### src/rtl/encode4_2_seq_pkg.sv
// Shared constants for the sequential 4-to-2 encoder.
//   ST_IDLE / ST_SCAN : FSM state encodings (1-bit, legacy-compatible)
//   DEF_N / DEF_W     : default request-vector width and code width
package encode4_2_seq_pkg;

  localparam logic [0:0] ST_IDLE = 1'b0;
  localparam logic [0:0] ST_SCAN = 1'b1;

  localparam int DEF_N = 4;
  localparam int DEF_W = 2;

endpackage

### src/rtl/encode4_2_seq_lsb_find.sv
// Combinational lowest-set-bit finder.
//   vec_i  [N-1:0] : input vector
//   idx_o  [W-1:0] : index of the lowest set bit (0 when vec_i is zero)
//   mask_o [N-1:0] : one-hot mask of that bit (0 when vec_i is zero)
//   one_o          : vec_i has exactly one bit set
module lsb_find #(
  parameter int N = 4,
  parameter int W = 2
) (
  input  logic [N-1:0] vec_i,
  output logic [W-1:0] idx_o,
  output logic [N-1:0] mask_o,
  output logic         one_o
);

  // Two's-complement trick isolates the lowest set bit.
  assign mask_o = vec_i & (~vec_i + N'(1));

  // Clearing the lowest bit leaves nothing exactly when one bit was set.
  assign one_o = (vec_i != '0) && ((vec_i & ~mask_o) == '0);

  // Scan from the top down so the lowest set bit is written last and wins.
  always_comb begin
    idx_o = '0;
    for (int k = N - 1; k >= 0; k--) begin
      if (vec_i[k]) begin
        idx_o = W'(k);
      end
    end
  end

endmodule

### src/rtl/encode4_2_seq.sv
// Sequential N-to-W encoder: latches a request vector through a valid/ready
// handshake, then emits the index of every set bit, lowest first, one per
// output handshake, flagging the final one with y_last.
//   clk, rst              : clock, synchronous active-high reset
//   in_valid / in_ready   : input handshake for request vector I
//   I        [N-1:0]      : request vector
//   y        [W-1:0]      : emitted code
//   y_valid / y_ready     : output handshake
//   y_last                : current code is the final one of its vector
//   zero                  : one-cycle pulse after an all-zero vector is taken
// All outputs are driven from registered state only.
module encode4_2_seq
  import encode4_2_seq_pkg::*;
#(
  parameter int N = DEF_N,
  parameter int W = DEF_W
) (
  input  logic         clk,
  input  logic         rst,
  input  logic         in_valid,
  output logic         in_ready,
  input  logic [N-1:0] I,
  output logic [W-1:0] y,
  output logic         y_valid,
  input  logic         y_ready,
  output logic         y_last,
  output logic         zero
);

  generate
    if (N < 2 || (1 << W) != N) begin : g_bad_params
      $error("encode4_2_seq: N must be a power of two >= 2 and W = log2(N)");
    end
  endgenerate

  logic [0:0]   state_q, state_d;
  logic [N-1:0] pend_q, pend_d;
  logic         zero_q, zero_d;

  logic [W-1:0] low_idx;
  logic [N-1:0] low_mask;
  logic         low_one;

  lsb_find #(.N(N), .W(W)) u_lsb_find (
    .vec_i  (pend_q),
    .idx_o  (low_idx),
    .mask_o (low_mask),
    .one_o  (low_one)
  );

  always_comb begin
    state_d = state_q;
    pend_d  = pend_q;
    zero_d  = 1'b0;
    case (state_q)
      ST_IDLE: begin
        if (in_valid) begin
          if (I != '0) begin
            pend_d  = I;
            state_d = ST_SCAN;
          end else begin
            zero_d = 1'b1;
          end
        end
      end
      default: begin
        if (y_ready) begin
          // Retire the code being presented; the last one returns to IDLE.
          pend_d = pend_q & ~low_mask;
          if (low_one) begin
            state_d = ST_IDLE;
          end
        end
      end
    endcase
  end

  always_ff @(posedge clk) begin
    if (rst) begin
      state_q <= ST_IDLE;
      pend_q  <= '0;
      zero_q  <= 1'b0;
    end else begin
      state_q <= state_d;
      pend_q  <= pend_d;
      zero_q  <= zero_d;
    end
  end

  assign in_ready = (state_q == ST_IDLE);
  assign y_valid  = (state_q == ST_SCAN);
  // Gated so y reads 0 outside SCAN even if pend holds a stale value.
  assign y        = y_valid ? low_idx : '0;
  assign y_last   = y_valid & low_one;
  assign zero     = zero_q;

endmodule
### config.mk
export PLATFORM = asap7
export DESIGN_NAME = encode4_2_seq
export DESIGN_NICKNAME = d
export VERILOG_FILES = /design/src/rtl/encode4_2_seq_pkg.sv /design/src/rtl/encode4_2_seq_lsb_find.sv /design/src/rtl/encode4_2_seq.sv
export SDC_FILE = /design/constraint.sdc
export NUM_CORES = 1
export LEC_CHECK = 0
export ABC_AREA = 1
export BUFFER_PORTS_ARGS = -buffer_cell BUFx2_ASAP7_75t_R
export CAP_MARGIN = 20
export CORE_MARGIN = 1.5
export CORE_UTILIZATION = 47
export CORNER = WC
export CTS_CLUSTER_DIAMETER = 10
export DETAILED_ROUTE_END_ITERATION = 6
export GPL_ROUTABILITY_DRIVEN = 0
export PLACE_DENSITY = 0.75
export SYNTH_ARGS = -nofsm -noshare
export SYNTH_HDL_FRONTEND = slang
export SYNTH_HIERARCHICAL = 1
export SYNTH_MINIMUM_KEEP_SIZE = 0
export SYNTH_SLANG_ARGS = --single-unit
export TNS_END_PERCENT = 10
### constraint.sdc
# times in ps, capacitances in fF
create_clock -name clk -period 310 [get_ports clk]
set_input_delay 46.5 -clock clk [delete_from_list [all_inputs] [get_ports clk]]
set_output_delay 46.5 -clock clk [all_outputs]
set_load 0.5 [all_outputs]
Yosys cells after proc, flatten, opt, wreduce, memory -nomap -nowiden

Cells that the tools add are included.

Register bits after elaboration: 6
Bits of input ports: 8
Word-level logic and storage cells: 35
Output and inout port bits: 6

Reductions and logical operators: 8
Mux-type cells: 15
$add $sub $neg: 1
Equal/unequal tests: 1
Bitwise gates (word level): 7

Operators by type and width:

| operator              | number |
|---|---|
| $mux W4               | 4 |
| $mux W2               | 5 |
| $and A4 B4 Y4         | 2 |
| $not A4 Y4            | 2 |
| $reduce_bool A4 Y1    | 2 |
| $mux W1               | 6 |
| $add A4 B1 Y4 const B | 1 |
| $logic_not A4 Y1      | 1 |
| $reduce_bool A2 Y1    | 2 |
| $reduce_and A3 Y1     | 1 |
| $reduce_or A3 Y1      | 1 |
| $ne A2 B2 Y1 const B  | 1 |
| $not A1 Y1            | 2 |
| $and A1 B1 Y1         | 1 |
| $logic_and A1 B1 Y1   | 1 |

Longest topological paths before layout

Gate-level depths: netlist (run 1).

Depth in word-level cells: 10
Mapped depth: 7
Depth with buffers taken out: 7

Hierarchy

Netlist (run 1), hierarchy kept.

By module, submodules not included:

| module        | times used | area each (µm²) | cells each | sequential area each (µm²) |
|---|---|---|---|---|
| encode4_2_seq | 1          | 6.459           | 55         | 1.750 |
| lsb_find      | 1          | 1.458           | 16         | 0.000 |

Worst setup path before layout (run 1)

Ideal clock, no wire load.

Path kind: reg2reg
Start point: register pend_q[1]
End point: register pend_q[2]
Arrival time: 283.2 ps
Stages on the path, launching flop included: 8
Buffers on the path: 0
Period minus slack after synthesis: 313.2 ps
Data required time: 280.0 ps
Slack: -3.2 ps
Library setup time: 30.0 ps
Cell sequence: DFFHQNx1 -> INVx1 -> NOR2x2 -> AND2x2 -> OR2x2 -> AOI21x1 -> OAI21x1 -> AOI21x1

Cells in the longest elaborated chain, start to end: 7

Ends and longest elaborated chain:

| what                   | RTL line                     | source |
|---|---|---|
| start, declared        | encode4_2_seq.sv:37          | `logic [N-1:0] pend_q, pend_d;` |
| start signal, assigned | encode4_2_seq.sv:85          | `pend_q <= pend_d;` |
| $not A4 Y4             | encode4_2_seq_lsb_find.sv:17 | `assign mask_o = vec_i & (~vec_i + N'(1));` |
| $add A4 B1 Y4          | encode4_2_seq_lsb_find.sv:17 |  |
| $and A4 B4 Y4          | encode4_2_seq_lsb_find.sv:17 |  |
| net low_mask[2]        | encode4_2_seq.sv:41          | `logic [N-1:0] low_mask;` |
| $not A4 Y4             | encode4_2_seq.sv:69          | `pend_d = pend_q & ~low_mask;` |
| $and A4 B4 Y4          | encode4_2_seq.sv:69          |  |
| $mux W4                | encode4_2_seq.sv:67          | `if (y_ready) begin` |
| $mux W4                | encode4_2_seq.sv:55          | `case (state_q)` |

The timed path passes the listed nets, and every way through them passes these cells. The select of a mux whose other input is x is not followed.
A chain may end at the register's enable or synchronous reset.

Final worst setup path (run 1)

Start point: register pend_q[0]
End point: output port y_last

Cells in the longest elaborated chain, start to end: 8
Elaborated cells between the ends (all ways): 9
Those cells by class: add/sub: 1; bitwise: 5; reduce/logical: 3

Ends and longest elaborated chain:

| what                  | RTL line                     | source |
|---|---|---|
| $not A4 Y4            | encode4_2_seq_lsb_find.sv:17 |  |
| $add A4 B1 Y4         | encode4_2_seq_lsb_find.sv:17 |  |
| $and A4 B4 Y4         | encode4_2_seq_lsb_find.sv:17 |  |
| $not A4 Y4            | encode4_2_seq_lsb_find.sv:20 | `assign one_o = (vec_i != '0) && ((vec_i & ~mask_o) == '0);` |
| $and A4 B4 Y4         | encode4_2_seq_lsb_find.sv:20 |  |
| $logic_not A4 Y1      | encode4_2_seq_lsb_find.sv:20 |  |
| $logic_and A1 B1 Y1 * | encode4_2_seq_lsb_find.sv:20 |  |
| net low_one           | encode4_2_seq.sv:42          | `logic low_one;` |
| $and A1 B1 Y1 *       | encode4_2_seq.sv:94          | `assign y_last = y_valid & low_one;` |
| end, declared         | encode4_2_seq.sv:26          | `output logic y_last,` |

Mark *: on every way through the listed nets, which the timed path passes. The rest lies on a longest branch.

==> results of run 1 <==
## per-layer routing
layer  GRT usage (%)  share of wire (%)
M5              2.03                5.1
M3              6.93                 45
M7                 0                  0
M2              7.81                 40
M4              1.92                8.8
M6                 0                  0
## flip-flops by register name, summed over array words and instances, names as in the netlist
name	flops
pend_q	4
zero	1
y_valid	1
## stage by stage
stage                     TNS [ps]  area, sq um  setup slack [ps]
after detailed placement         0         9.74              4.56
after global routing          -200         10.3             -61.7
after global placement           0         9.74              8.18
after CTS                     -133         10.2             -51.7
final                         -152         10.3             -50.6
after floorplan                  0         7.95              12.0
## cell type report
cell class / instances / area (sq um) / share of cell area, %
Inverter: 13 / 0.700 / 6.77
Clock buffer: 3 / 0.219 / 2.12
Tap cell: 28 / 0.816 / 7.90
Multi-Input combinational cell: 49 / 5.13 / 49.6
Timing Repair Buffer: 21 / 1.72 / 16.6
Sequential cell: 6 / 1.75 / 16.9
## cell families (layout without fill, tap and decap cells)
| group | after synthesis | after routing | share of synthesized area, % |
|---|---|---|---|
| AOI/OAI and AO/OA | 19 | 19 | 27.3 |
| xor gates and xnor gates | 1 | 1 | 2.21 |
| buffers and inverters | 16 | 37 | 13.1 |
| DFF | 6 | 6 | 22.1 |
| and+or+nand+nor | 29 | 29 | 35.4 |
## cells in the mapped netlist (all sizes together)
| library cell | instances | area share [%] |
|---|---|---|
| OR2 | 4 | 4.4 |
| AND3 | 1 | 1.1 |
| AND4 | 1 | 1.5 |
| AOI21 | 11 | 16 |
| OA21 | 2 | 2.6 |
| NAND2 | 7 | 7.7 |
| XOR2 | 1 | 2.2 |
| AND2 | 6 | 6.6 |
| OAI21 | 5 | 7.4 |
| BUF | 3 | 5.2 |
| INV | 13 | 7.9 |
| DFFHQN | 6 | 22 |
| AO21 | 1 | 1.1 |
| NOR2 | 10 | 14 |
## power by group
part | leakage [nW] | total [mW] | switching (mW) | internal (mW)
combinational | 111 | 0.0323 | 0.0167 | 0.0155
clock | 2.83 | 0.0142 | 0.00652 | 0.00763
sequential | 16.3 | 0.0221 | 0.00159 | 0.0205
## path summary, 6_finish.rpt
check	start	endpoint	slack, ps	depth (start not counted)
max	pend_q[0]	y_last	-51	7
min	rst	pend_q[1]	21	2
max reg2reg	pend_q[0]	y_valid	-37	9
min reg2reg	pend_q[1]	pend_q[1]	122	3
## worst register-to-register path: stages (launching register included)
cell	delay [ps]
DFFHQNx1	85
INVx2	29
XOR2x1	45
NAND2x1	21
AOI21x1	15
INVx1	21
BUFx2	30
BUFx2	24
OA21x2	28
OA21x2	30
## repair_timing
| item | 4_1_cts | 5_1_grt |
|---|---|---|
| gates resized for setup | 7 | 1 |
| pin swaps | 1 | 0 |
| setup endpoints to repair | 4 | 5 |
| setup buffers | 2 | 1 |
==> out/qor.csv, run 1 <==
stage,metric,value,unit
final_layout,area_growth,30.6,%
cts,ctsHoldBuffers,0,
floorplan,std_cell_rows,14,
cts,cts_tree,done,
route,drc_errors,0,
route,dr.pass1.iters,2,
floorplan,io-pin-count,14,
timing,rsz0062_at_grt,yes,
timing,final.period_utilization,116,%
timing,setup_ws,-50.6,ps
placed_design,hpwl,117,microns
route,vias,603,
route,drt_wl_total,137,microns
synth,netlist_instances,71,
worst_setup_path,cp-end-kind,output port,
timing,hold_viol,0,
route,route.m3.wl,62,microns
final_layout,drive_above_1_share,52.2,%
worst_setup_path,start_kind,flip-flop,
status,status,"complete, but fails checks",
power,p_leak,130,nW
global_routing,grt_max_degree,13,
power,power,0.0686,mW
timing,setup_violations,4,
cts,clock_latency,53,ps
route,dr_wl_m4,12,microns
worst_setup_path,slowest_stage,DFFHQNx1,
timing,hold_slack,20.9,ps
route,wl_per_cell,1.14,microns
worst_setup_path,path_class,flip-flop to output port,
worst_setup_path,path_buf_inv,3,
cts,numCtsBuffers,3,
timing,clock_skew,2.47,ps
route,wl_m2,55,microns
route,vias_per_cell,5.03,
floorplan,die_w,7.10,microns
worst_setup_path,critical_path.cell_chain,INVx2 -> XOR2x1 -> NAND2x1 -> AOI21x1 -> INVx1 -> NOR2x1 -> BUFx3,
synth,yosys.cell_types.count,18,
global_routing,grt_pass1_wl,241,microns
cts,cts.path.max_buffers,2,
route,drtAntennaViolNets,0,
final_layout,fin_util,67.5,%
synth,yosysWarnings,33,
cts,clock-sinks,6,
power,power.density,6640,nW/um^2
timing,worst_slew_pin_slew,101,ps
final_layout,final_common_cell,BUFx2,
cts,cts_root_buffer,BUFx2,
synth,synth_nets,79,
global_routing,track_usage,3.80,%
worst_setup_path,path_max_fanout,4,
global_routing,grt_overflow,0,
timing,min_period,361,ps
power,max-vdd-ir-drop,1.97,mV
route,drt-initial-drc-count,26,
worst_hold_path,hold_class,primary input to flip-flop,
placed_design,dp_cells,114,
final_layout,layout.cells.non_filler,120,
synth,yosysSeqAreaShare,22.1,%
timing,max-slew-margin-rel,68.3,%
final_layout,final_cell_mix,"19 x BUFx2, 11 x AOI21x1, 7 x NAND2x1",
floorplan,coreArea,15.3,sq um
global_routing,grt_pass1_vias,583,
floorplan,die-area,50.5,sq um
worst_setup_path,worstPathRequired,264,ps
floorplan,die_y,7.10,microns
placed_design,io_buffers,13,
worst_setup_path,crit_arrival,314,ps
cts,h-tree-depth,1,
final_layout,diodes,0,
status,violations,negative setup slack,
worst_setup_path,crit_family,flip-flops,
worst_setup_path,max_stage_delay,85,ps
synth,syn_avg_cell_area,0.112,sq um
final_layout,final.fill_count,89,
run,drv_cap,0,
cts,clk_pin_slew,20,ps
floorplan,start_util,51.7,%
timing,max_freq,2.77,GHz
final_layout,fin_nets,102,
synth,netlist_area,7.92,sq um
timing,drv_slew,0,
synth,synth-seq-cells,6,
Power figures use the tool's default switching activity.
==> run 2, diff against run 1 <==
--- a/config.mk
+++ b/config.mk
@@ -5,16 +5,15 @@
 export SDC_FILE = /design/constraint.sdc
 export NUM_CORES = 1
 export LEC_CHECK = 0
-export ABC_AREA = 1
 export BUFFER_PORTS_ARGS = -buffer_cell BUFx2_ASAP7_75t_R
 export CAP_MARGIN = 20
-export CORE_MARGIN = 1.5
-export CORE_UTILIZATION = 47
+export CORE_AREA = 1.5 1.5 5.6 5.8
 export CORNER = WC
 export CTS_CLUSTER_DIAMETER = 10
 export DETAILED_ROUTE_END_ITERATION = 6
+export DIE_AREA = 0 0 7.1 7.3
 export GPL_ROUTABILITY_DRIVEN = 0
-export PLACE_DENSITY = 0.75
+export PLACE_DENSITY = 0.72
 export SYNTH_ARGS = -nofsm -noshare
 export SYNTH_HDL_FRONTEND = slang
 export SYNTH_HIERARCHICAL = 1
==> run 2 against run 1 <==
  * The run still ends with negative setup slack unresolved
  * Routed wire length is 3.6% higher
  * Area after synthesis decreased by 8.1%
  * Largest power group unchanged
  * Hold slack better by 15 ps
  * Fmax down 7.8%
  * Critical path type unchanged
  * Sequential cell count stayed put
==> out/qor.csv, run 2 <==
stage,metric,value,unit,change
status,status,"complete, but fails checks",,
status,violations,negative setup slack,,
worst_setup_path,cp-end-kind,output port,,
synth,synthFlopType,DFFHQNx1,,
final_layout,fin_util,59.2,%,-8.3 points
worst_setup_path,crit_arrival,345,ps,+30 ps
global_routing,grt_pass1_vias,565,,-3.1%
synth,synth_compound_area_share,31.1,%,+3.8 points
synth,synth-simple-area-share,24.6,%,-11 points
global_routing,grt_pass1_wl,238,microns,-1.2%
synth,synth_nets,68,,-14%
placed_design,hpwl,115,microns,-1.5%
synth,synth_common_cells,"10 x INVx1, 8 x AND2x2, 6 x AO21x1, 6 x DFFHQNx1, 5 x BUFx6f",,
final_layout,final_common_cell,BUFx2,,
timing,final.period_utilization,126,%,+9.8 points
timing,hold_viol,0,,unchanged
synth,yosys.cell_types.count,20,,+2
cts,clock-sinks,6,,unchanged
final_layout,final_cell_mix,"26 x BUFx2, 7 x AND2x2, 6 x INVx1, 6 x AO21x1, 6 x DFFHQNx1",,
route,drc_errors,0,,unchanged
final_layout,fin_nets,94,,-7.8%
synth,netlist_instances,60,,-15%
floorplan,start_util,44.4,%,-7.4 points
final_layout,diodes,0,,unchanged
final_layout,drive_above_1_share,63.1,%,+11 points
floorplan,die_w,7.10,microns,about the same
floorplan,die-area,51.8,sq um,+2.7%
timing,rsz0062_at_grt,yes,,
route,drt-initial-drc-count,44,,+69%
placed_design,place_area,8.98,sq um,-7.8%
synth,yosysMostFrequentCell,INVx1,,
worst_setup_path,path_max_fanout,5,,+1
cts,clk_pin_slew,22,ps,+3 ps
timing,clock_skew,3.17,ps,+0.705 ps
timing,worst_slew_pin_slew,71.0,ps,-30.3 ps
final_layout,largest_register,pend_q,,
floorplan,io-pin-count,14,,unchanged
timing,max-slew-margin-rel,77.8,%,+9.5 points
route,vias_per_cell,5.04,,+0.20%
synth,yosysSeqAreaShare,24.0,%,+1.9 points
final_layout,area_growth,33.5,%,
synth,syn_avg_cell_area,0.121,sq um,+8.7%
route,vias,574,,-4.8%
timing,max_freq,2.56,GHz,-7.8%
power,max-vdd-ir-drop,2.08,mV,+5.7%
placed_design,place_worst_setup_slack,-35.4,ps,-40.0 ps
global_routing,grt_overflow,0,,unchanged
worst_setup_path,start_kind,flip-flop,,
timing,setup_violations,4,,unchanged
worst_setup_path,worstPathRequired,264,ps,about the same
worst_setup_path,rrSetupSlack,-41,ps,-4 ps
cts,cts_tree,done,,
final_layout,largest_reg_flops,4,,unchanged
final_layout,fin_area,9.71,sq um,-6.1%
synth,synthArstFlopShare,0,%,unchanged
floorplan,coreArea,16.4,sq um,+7.1%
floorplan,die_y,7.30,microns,+2.8%
synth,netlist_area,7.28,sq um,-8.1%
power,power.density,7100,nW/um^2,+7.0%
synth,synth_top_area_share,24.0,%,+1.9 points
worst_setup_path,path_class,flip-flop to output port,,
cts,clock_latency,54,ps,about the same
cts,cts.path.max_buffers,2,,unchanged
timing,setup_tns,-231,ps,-79.5 ps
floorplan,std_cell_rows,15,,+1
synth,synth-seq-cells,6,,unchanged
global_routing,grt_max_degree,10,,-3
synth,ys_top_cells_by_area,"DFFHQNx1 24%, BUFx6f 10%, AND2x2 9.6%",,
power,p_leak,117,nW,-10%
timing,setup_ws,-81.0,ps,-30.4 ps
timing,drv_slew,0,,unchanged
route,drtAntennaViolNets,0,,unchanged
timing,min_period,391,ps,+30.4 ps
synth,synth_largest_area_cell,DFFHQNx1,,
route,dr.pass1.iters,3,,+1
global_routing,track_usage,3.72,%,-0.078 points
cts,h-tree-depth,1,,unchanged
worst_hold_path,hold_class,primary input to flip-flop,,
cts,ctsHoldBuffers,0,,unchanged
cts,cts_root_buffer,BUFx2,,
synth,synth_fa_ha_area_share,0,%,unchanged
cts,numCtsBuffers,3,,unchanged
synth,synth-xor-area-share,2.40,%,+0.19 points
final_layout,layout.cells.non_filler,114,,-5.0%
placed_design,dp_cells,106,,-7.0%
placed_design,io_buffers,13,,unchanged
route,drt_wl_total,142,microns,+3.6%
run,drv_cap,0,,unchanged
synth,synth_comb_area_leader,compound AO/OA/AOI/OAI gates,,
synth,yosysWarnings,33,,unchanged
route,wl_per_cell,1.25,microns,+9.1%
## run 2: cell types whose count changed after synthesis, sizes merged, moves of 2 or more
cell | previous run | this run
OA211 | 0 | 4
INV | 13 | 11
NOR3 | 0 | 4
AO221 | 0 | 4
AND2 | 6 | 8
NAND2 | 7 | 0
OAI21 | 5 | 1
NOR2 | 10 | 1
AO21 | 1 | 7
BUF | 3 | 6
AOI21 | 11 | 1
OR2 | 4 | 0
## run 2: worst paths after layout
path,end,start,depth (start not counted)
min reg2reg,zero,y_valid,2
min,zero,rst,3
max reg2reg,y_valid,pend_q[1],8
max,y_last,pend_q[1],6
## run 2: cell families after synthesis
logic type	Yosys count
flops	6
xor+xnor	1
simple gates	16
buf+inv	17
compound gates	20
## run 2: worst max-delay path, stage by stage (launching register included)
cell and delay (ps):
DFFHQNx1 85, INVx2 32, XOR2x1 43, OA21x2 38, AO21x2 37, AND2x2 30
BUFx3 25
## run 2: what timing repair did
item | 4_1_cts | 5_1_grt
endpoints found under the setup margin | 5 | 7
gates resized for setup | 3 | 4
pin swaps | 3 | 4
cloned | 0 | 0
setup buffers | 4 | 1
endpoints found under the hold margin | 0 | 0
## run 2: final cells by class
class                      instances  area, sq um
sequential                         6         1.75
multi-input combinational         37         4.29
timing repair buffer              27         2.03
fill                              98         6.69
inverter                          11        0.554
clock buffer                       3        0.219
tap                               30        0.875
## run 2: layer usage
metal / GRT usage (%) / wire (microns)
M6: 0 / 0
M4: 1.46 / 12
M7: 0 / 0
M5: 2.46 / 9
M3: 7.19 / 65
M2: 7.15 / 55
## run 2: through the flow
stage / hold WS [ps] / power [mW]
2_1_floorplan: 68.5 / 0.0475
3_3_place_gp: 96.4 / 0.0510
3_5_place_dp: 97.2 / 0.0512
4_1_cts: 37.2 / 0.0677
5_1_grt: 39.6 / 0.0713
6_report: 35.5 / 0.0690
## run 2: where the power goes
group / internal (mW) / leakage [nW] / switching (mW)
clock: 0.00766 / 2.83 / 0.00712
combinational: 0.0183 / 97.5 / 0.0136
sequential: 0.0207 / 16.7 / 0.00152
